--- src/rtl/dmem_arbiter.sv ---
// Arbitrates one single-port data memory between the core LSU (c_*) and the loader (l_*).
// One command in flight at a time; read data returns a fixed MEM_LAT cycles after mem_en.
//
// state | meaning
// IDLE  | sample requests, pick a winner, present its command on mem_* next cycle
// ISSUE | mem_en and winner gnt high for one cycle; writes finish here
// WAIT  | count down read latency, capture mem_rdata on the last cycle
// RESP  | winner rvalid high for one cycle
module dmem_arbiter #(
  parameter int ADDR_W     = 32,
  parameter int DATA_W     = 32,
  parameter int MEM_LAT    = 1,
  parameter int FIXED_PRIO = 0
) (
  input  logic              clk,
  input  logic              reset,
  input  logic              c_req,
  input  logic              c_we,
  input  logic [ADDR_W-1:0] c_addr,
  input  logic [DATA_W-1:0] c_wdata,
  output logic              c_gnt,
  output logic              c_rvalid,
  output logic [DATA_W-1:0] c_rdata,
  input  logic              l_req,
  input  logic              l_we,
  input  logic [ADDR_W-1:0] l_addr,
  input  logic [DATA_W-1:0] l_wdata,
  output logic              l_gnt,
  output logic              l_rvalid,
  output logic [DATA_W-1:0] l_rdata,
  output logic              mem_en,
  output logic              mem_we,
  output logic [ADDR_W-1:0] mem_addr,
  output logic [DATA_W-1:0] mem_wdata,
  input  logic [DATA_W-1:0] mem_rdata,
  output logic              busy
);

  typedef enum logic [1:0] {IDLE, ISSUE, WAIT, RESP} state_t;

  localparam logic       ID_CORE  = 1'b0;
  localparam logic       ID_LDR   = 1'b1;
  localparam logic [2:0] CNT_INIT = 3'(MEM_LAT - 1);

  state_t     state;
  logic       lat_id;
  logic       lat_we;
  logic       last_gnt;
  logic [2:0] cnt;
  logic       pick_l;

  // Loader wins when alone, or on a round-robin tie when the core was served last.
  always_comb begin
    pick_l = l_req && (!c_req || (FIXED_PRIO == 0 && last_gnt == ID_CORE));
  end

  always_ff @(posedge clk or negedge reset) begin
    if (!reset) begin
      state     <= IDLE;
      lat_id    <= ID_CORE;
      lat_we    <= 1'b0;
      last_gnt  <= ID_LDR;
      cnt       <= '0;
      c_gnt     <= 1'b0;
      l_gnt     <= 1'b0;
      c_rvalid  <= 1'b0;
      l_rvalid  <= 1'b0;
      c_rdata   <= '0;
      l_rdata   <= '0;
      mem_en    <= 1'b0;
      mem_we    <= 1'b0;
      mem_addr  <= '0;
      mem_wdata <= '0;
      busy      <= 1'b0;
    end else begin
      c_gnt    <= 1'b0;
      l_gnt    <= 1'b0;
      c_rvalid <= 1'b0;
      l_rvalid <= 1'b0;
      mem_en   <= 1'b0;
      case (state)
        IDLE: begin
          if (c_req || l_req) begin
            lat_id    <= pick_l;
            last_gnt  <= pick_l;
            lat_we    <= pick_l ? l_we : c_we;
            mem_en    <= 1'b1;
            mem_we    <= pick_l ? l_we : c_we;
            mem_addr  <= pick_l ? l_addr : c_addr;
            mem_wdata <= pick_l ? l_wdata : c_wdata;
            c_gnt     <= !pick_l;
            l_gnt     <= pick_l;
            busy      <= 1'b1;
            state     <= ISSUE;
          end
        end
        ISSUE: begin
          if (lat_we) begin
            busy  <= 1'b0;
            state <= IDLE;
          end else begin
            cnt   <= CNT_INIT;
            state <= WAIT;
          end
        end
        WAIT: begin
          if (cnt == 3'd0) begin
            if (lat_id == ID_LDR) l_rdata <= mem_rdata;
            else                  c_rdata <= mem_rdata;
            c_rvalid <= (lat_id == ID_CORE);
            l_rvalid <= (lat_id == ID_LDR);
            state    <= RESP;
          end else begin
            cnt <= cnt - 3'd1;
          end
        end
        RESP: begin
          busy  <= 1'b0;
          state <= IDLE;
        end
        default: begin
          busy  <= 1'b0;
          state <= IDLE;
        end
      endcase
    end
  end

endmodule

--- config.mk ---
export PLATFORM = ihp-sg13g2
export DESIGN_NAME = dmem_arbiter
export DESIGN_NICKNAME = d
export VERILOG_FILES = /design/src/rtl/dmem_arbiter.sv
export SDC_FILE = /design/constraint.sdc
export NUM_CORES = 1
export LEC_CHECK = 0
export ABC_AREA = 1
export BUFFER_PORTS_ARGS = -buffer_cell sg13g2_buf_2
export CAP_MARGIN = 20
export CORE_UTILIZATION = 45
export CTS_CLUSTER_DIAMETER = 30
export CTS_CLUSTER_SIZE = 8
export DETAILED_ROUTE_END_ITERATION = 10
export GPL_TIMING_DRIVEN = 0
export PLACE_DENSITY = 0.84
export RECOVER_POWER = 25
export REMOVE_ABC_BUFFERS = 1
export SLEW_MARGIN = 25
export SYNTH_ARGS = -nofsm -noshare
export SYNTH_HDL_FRONTEND = slang
export SYNTH_SLANG_ARGS = --single-unit
--- constraint.sdc ---
create_clock -name clk -period 1.5 [get_ports clk]
set_input_delay 0.15 -clock clk [delete_from_list [all_inputs] [get_ports clk]]
set_output_delay 0.15 -clock clk [all_outputs]
set_load 0.005 [all_outputs]
==> results.toml, run 1 <==
[place]
place.gp.congestion = 0.650
dp_worst_setup_slack_ns = -0.706
placement.io_buffers = 300
dp_hpwl_um = 28600
postPlaceCellArea_sq_um = 14900

[setup_path]
setup.worst_path.end_class = "flip-flop"
crit_path_top_delay_cell = "sg13g2_buf_1"
critical_path.max_fanout = 8
arrival_ns = 1.65
worstSetupPathType = "flip-flop to flip-flop"
cp_cell_sequence = "nor2_2, inv_1, nor2_2, buf_4, inv_4, buf_1, buf_1, buf_1, nand2_1, nand3_1"
timing.critical_path.buf_inv = 6
timing.critical_path.from_type = "flip-flop"
critical-path-max-stage-delay_ns = 0.20
critical_path_required_ns = 1.71
critical_path.most_common_cell = "sg13g2_buf_1"
path_delay_family = "buffers and inverters"

[layout]
fillerInstances = 965
drive_above_1_share_pct = 29.2
flow.area_growth_from_synthesis_pct = 60.3
finish.utilization_pct = 74.4
final_design_area_no_fill_sq_um = 19200
layout.nets = 1451
antenna_cells_inserted = 0

[synth]
post-synth-top-area-fraction_pct = 58.2
synthesis.area_per_instance_sq_um = 16.8
portion_of_the_post_synthesis_area_used_by_sequential_elements_pct = 58.2
yosys_warnings = 1
synth-compound-area-share_pct = 0.380
netlist_instances = 711
yosys.area_share.xor_xnor_pct = 0.122
number_of_storage_elements_in_the_synthesis_netlist = 142
synth_cell_types = 18
largest_family_of_logic_cells_by_synthesized_area = "simple AND/OR/NAND/NOR gates"
netlist_top_cells_area = "sg13g2_dfrbpq_1 (58%), sg13g2_nand3_1 (15%), sg13g2_nand2_1 (13%)"
syn-cell-area_sq_um = 11900
synth_top_area_cell = "sg13g2_dfrbpq_1"
synth_mux_area_share_pct = 0
synthSimpleGateAreaFrac_pct = 34.5

[sta]
fmax_mhz = 696
totalNegativeSetupSlack_ns = 0
max_slew.worst_pin.slew_ns = 0.282
slew_headroom_pct = 88.8
hold_viol = 0
setup_ws_ns = 0.0632
finalMaxSlewViolations = 0
finalSetupViolations = 0
worst_clock_skew_ns = 0.00694
fanout_violations = 1
holdWs_ns = 0.0178
rsz0062_at_grt = "false"
timing.final.crit_share_pct = 95.8
finalWorstPathRequiredPeriod_ns = 1.44

[detailed_routing]
drt-initial-drc-count = 935
drt_drc_violations_left = 0
ant_nets = 0
num_vias = 8387
routed_wl_um = 46600
drtPass1Iterations = 7
post_drt_wl_per_cell_um = 35.9
via_count_normalized_by_instance_count = 6.47

[job]
drv_cap = 0

[pwr]
static-leakage-power_uw = 0.625
power.clock.fraction_pct = 24.5
share_seq_of_total_power_pct = 44.3
ir_drop_v = 0.0122
power_dissipated_by_switching_net_loads_uw = 5710
total_power_per_unit_cell_area_nw_per_um2 = 996
combinational_share_of_power_pct = 31.1
power_switching_share_pct = 29.9
p_int_uw = 13400

[grt]
grt_start_max_net_pins = 17
total_global_routing_overflow = 0
antenna_found_initial = 0
number_of_global_route_vias_before_repair = 8435
grt_first_pass_wirelength_um = 67500
track_usage_pct = 15.5

[die]
die_w_um = 198
rows = 42
core_area_sq_um = 25800
floorplan.io_pins = 301
initial_utilization_pct = 46.4
floorplan.tapcells = 0
die_area_sq_um = 39200
die_y_um = 198

[clock_tree]
cts_root_buffer = "sg13g2_buf_8"
htree_levels = 5
clk_latency_ns = 0.37
number_of_buffers_added_by_the_clock_tree_synthesis_step = 49
max-clock-path-buffers = 3
clkSinkCount = 142
tritoncts = "done"
cts.clk_slew.worst_paths_ns = 0.03

[outcome]
status = "finished, violations left"
failed_checks = "max-fanout violations"

[worst_hold_path]
timing.hold.worst.class = "primary input to flip-flop"
-- worst paths after layout --
kind,startpoint,end,slack (ns),cells past startpoint
max,state[0],mem_addr[18],0.06,10
min,l_wdata[16],mem_wdata[16],0.02,3
max reg2reg,state[0],mem_addr[18],0.06,10
min reg2reg,c_rdata[23],c_rdata[23],0.29,2
max in group asynchronous,reset,l_rdata[24],0.67,5
min in group asynchronous,reset,mem_wdata[17],0.18,2
-- state kept, by name, indices dropped and copies added, names as in the netlist --
| name | cells |
|---|---|
| cnt | 3 |
| mem_addr | 32 |
| lat_we | 1 |
| mem_wdata | 32 |
| l_rvalid | 1 |
| mem_en | 1 |
| busy | 1 |
| last_gnt | 1 |
| state | 2 |
| lat_id | 1 |
| l_rdata | 32 |
| c_gnt | 1 |
| c_rvalid | 1 |
| c_rdata | 32 |
| l_gnt | 1 |
-- power groups by stage --
stage | clock network (uW) | registers, uW | logic [uW]
floorplan | 0 | 8280 | 2050
global placement | 0 | 8330 | 4450
detailed placement | 0 | 8280 | 5130
CTS | 4610 | 8300 | 5460
global route | 4870 | 8530 | 6390
finish | 4680 | 8460 | 5930
-- cell type report --
cell class | instances | area, sq um | share of cell area [%]
sequential | 142 | 6960 | 36.3
clock buffer | 49 | 1500 | 7.85
timing repair buffer | 590 | 6350 | 33.2
clock inverter | 14 | 76.2 | 0.398
multi-input combinational | 489 | 4180 | 21.8
inverter | 13 | 78.0 | 0.407
-- stage by stage --
| stage | total power (uW) | std cells |
|---|---|---|
| after floorplan | 10300 | 644 |
| after global placement | 12800 | 944 |
| after detailed placement | 13400 | 1079 |
| after CTS | 18400 | 1296 |
| after global routing | 19800 | 1297 |
| final | 19100 | 1297 |
-- cells by family after synthesis --
family | count (synthesis)
flip-flops | 142
AO/OA/AOI/OAI | 5
AND/OR/NAND/NOR | 483
XOR/XNOR | 1
buffers and inverters | 80
-- Yosys cell counts --
cell	count
sg13g2_buf_1	15
sg13g2_buf_4	11
sg13g2_nand4_1	64
sg13g2_nor3_2	1
sg13g2_buf_8	6
sg13g2_nand3_1	199
sg13g2_inv_4	1
sg13g2_nand2_1	209
sg13g2_a21oi_1	2
sg13g2_xor2_1	1
sg13g2_nor2_2	2
sg13g2_nor2_1	5
sg13g2_buf_2	35
sg13g2_nand2b_1	2
sg13g2_nand3b_1	1
sg13g2_dfrbpq_1	142
sg13g2_o21ai_1	3
sg13g2_inv_1	12
-- cell usage in the layout, fill, tap and decap left out, drive strengths merged --
master and count:
nand3 199, nand3b 1, a21oi 2, nor3 1, nand2 209, nand4 64
inv 27, nor2 7, dfrbpq 142, dlygate4sd3 154, xor2 1, buf 485
o21ai 3, nand2b 2
-- metal layers --
metal | vias to the layer above | wire length, um | global-route usage [%] | part of all wire [%]
Metal1 | 3728 | - | - | -
Metal4 | 22 | 4910 | 2.86 | 11
Metal5 | - | 127 | 0 | 0.27
Metal3 | 692 | 20900 | 23.8 | 45
Metal2 | 3945 | 20700 | 37.0 | 44
-- worst min-delay path: stages --
cell and delay, ns:
sg13g2_buf_2 0.07, sg13g2_nand3_1 0.05, sg13g2_nand3_1 0.07
-- repair_timing --
action,in CTS,in global routing
resized for setup,21,18
hold buffers,154,0
hold endpoints to repair,128,0
setup buffers,4,1
endpoints found under the setup margin,108,64
pin swaps,1,1
No activity file was read; power rests on OpenSTA's default activity.
==> inputs of run 2 (changes only) <==
--- a/config.mk
+++ b/config.mk
@@ -13,7 +13,7 @@
 export CTS_CLUSTER_SIZE = 8
 export DETAILED_ROUTE_END_ITERATION = 10
 export GPL_TIMING_DRIVEN = 0
-export PLACE_DENSITY = 0.84
+export PLACE_DENSITY = 0.78
 export RECOVER_POWER = 25
 export REMOVE_ABC_BUFFERS = 1
 export SLEW_MARGIN = 25
==> run 2 against run 1 <==
  * Critical path type unchanged
  * Utilization is 0.25 points higher
  * Combinational power is 2% higher
  * Sequential share of layout area is 0.13 points lower
  * Final area is 0.33% higher
  * The run still ends with max-fanout violations unresolved
  * Highest routed layer unchanged
  * Power is 0.54% higher
==> results.toml, run 2 (same netlist as run 1, synthesis figures left out) <==
[die]
floorplan.tapcells = 0
die_area_sq_um = 39200
initial_utilization_pct = 46.4
rows = 42
die_w_um = 198
die_y_um = 198
floorplan.io_pins = 301
core_area_sq_um = 25800

[grt]
number_of_global_route_vias_before_repair = 8455
track_usage_pct = 15.3
total_global_routing_overflow = 0
antenna_found_initial = 0
grt_start_max_net_pins = 17
grt_first_pass_wirelength_um = 67100

[setup_path]
critical_path.most_common_cell = "sg13g2_buf_2"
arrival_ns = 1.64
worstSetupPathType = "flip-flop to flip-flop"
critical_path.max_fanout = 8
critical-path-max-stage-delay_ns = 0.19
timing.critical_path.from_type = "flip-flop"
crit_path_top_delay_cell = "sg13g2_dfrbpq_1"
depth_of_the_worst_register_to_register_path = 11
cp_cell_sequence = "nor2_2, inv_1, nor2_2, buf_8, inv_4, buf_1, buf_2, buf_2, buf_2, nand2_1, nand3_1"
critical_path_required_ns = 1.72
setup.worst_path.end_class = "flip-flop"

[detailed_routing]
routed_wl_um = 47700
via_count_normalized_by_instance_count = 6.46
post_drt_wl_per_cell_um = 36.7
drt_drc_violations_left = 0
drt-initial-drc-count = 924
drtPass1Iterations = 5
ant_nets = 0
num_vias = 8406

[sta]
worst_clock_skew_ns = 0.00750
setup_ws_ns = 0.0778
rsz0062_at_grt = "false"
fmax_mhz = 703
slew_headroom_pct = 88.5
finalSetupViolations = 0
finalMaxSlewViolations = 0
timing.final.crit_share_pct = 94.8
hold_viol = 0
fanout_violations = 1
finalWorstPathRequiredPeriod_ns = 1.42
totalNegativeSetupSlack_ns = 0
max_slew.worst_pin.slew_ns = 0.289

[job]
drv_cap = 0

[clock_tree]
cts.clk_slew.worst_paths_ns = 0.03
cts_root_buffer = "sg13g2_buf_8"
clkSinkCount = 142
htree_levels = 5
clk_latency_ns = 0.37
max-clock-path-buffers = 3
number_of_buffers_added_by_the_clock_tree_synthesis_step = 49
tritoncts = "done"

[pwr]
static-leakage-power_uw = 0.619
final_total_pwr_uw = 19200
total_power_per_unit_cell_area_nw_per_um2 = 998
ir_drop_v = 0.0105

[worst_hold_path]
timing.hold.worst.class = "primary input to flip-flop"
worst_hold_path.num_cells = 3

[place]
dp_worst_setup_slack_ns = -0.477
dp_hpwl_um = 28400
placement.io_buffers = 300
place.gp.congestion = 0.611

[layout]
finish.utilization_pct = 74.6
layout.nets = 1455
flow.area_growth_from_synthesis_pct = 60.9
drive_above_1_share_pct = 29.3
antenna_cells_inserted = 0
most_frequent_cells_in_the_layout = "sg13g2_buf_2 (317), sg13g2_nand2_1 (209), sg13g2_nand3_1 (199), sg13g2_dlygate4sd3_1 (158), sg13g2_dfrbpq_1 (142)"
fillerInstances = 987
final_common_cell = "sg13g2_buf_2"

[outcome]
status = "finished, violations left"
failed_checks = "max-fanout violations"
-- run 2: worst paths after layout --
check / startpoint / to / slack (ns)
hold / removal: c_addr[23] / mem_addr[23] / 0.01
max in group asynchronous: reset / mem_addr[23] / 0.73
setup / recovery: state[0] / mem_addr[17] / 0.08
setup reg to reg: state[0] / mem_addr[17] / 0.08
hold reg to reg: l_rdata[25] / l_rdata[25] / 0.29
min in group asynchronous: reset / l_rdata[7] / 0.33
-- run 2: report_power, final --
group / switching [uW] / internal, uW / total (uW)
Clock: 1480 / 3190 / 4670
Sequential: 764 / 7680 / 8450
Combinational: 3530 / 2530 / 6060
Total: 5770 / 13400 / 19200
-- run 2: through the flow --
stage | area [sq um] | hold WS, ns | cells
final | 19200 | 0.0146 | 1301
after global routing | 19200 | -0.00136 | 1301
after CTS | 19100 | 0.00216 | 1298
after detailed placement | 14900 | 0.278 | 1075
after global placement | 13900 | 0.274 | 944
after floorplan | 11200 | 0.247 | 644
-- run 2: final cells by class --
type	instances	area [sq um]	area share [%]
Sequential cell	142	6960	36.2
Timing Repair Buffer	594	6420	33.4
Multi-Input combinational cell	489	4180	21.8
Clock buffer	49	1500	7.83
Clock inverter	14	76.2	0.397
Inverter	13	76.2	0.397
-- run 2: metal layers --
| layer | vias up | routed length, um | global-route usage (%) | part of all wire (%) |
|---|---|---|---|---|
| Metal4 | 26 | 5040 | 2.43 | 11 |
| Metal3 | 659 | 20900 | 23.6 | 44 |
| Metal5 | - | 159 | 0.0269 | 0.33 |
| Metal2 | 3993 | 21600 | 37.0 | 45 |
| Metal1 | 3728 | - | - | - |
-- run 2: worst max-delay path, delay by kind of cell, from the launching register on --
kind	cells	cell delay (ns)
DFF	1	0.19
and+or+nand+nor	4	0.36
buffers and inverters	7	0.72
-- run 2: timing repair --
action,in CTS,in global routing
pin swaps,2,2
endpoints found under the hold margin,127,1
gates cloned,0,0
endpoints found under the setup margin,127,106
hold buffers,157,1
setup buffers,4,2
resized for setup,18,22
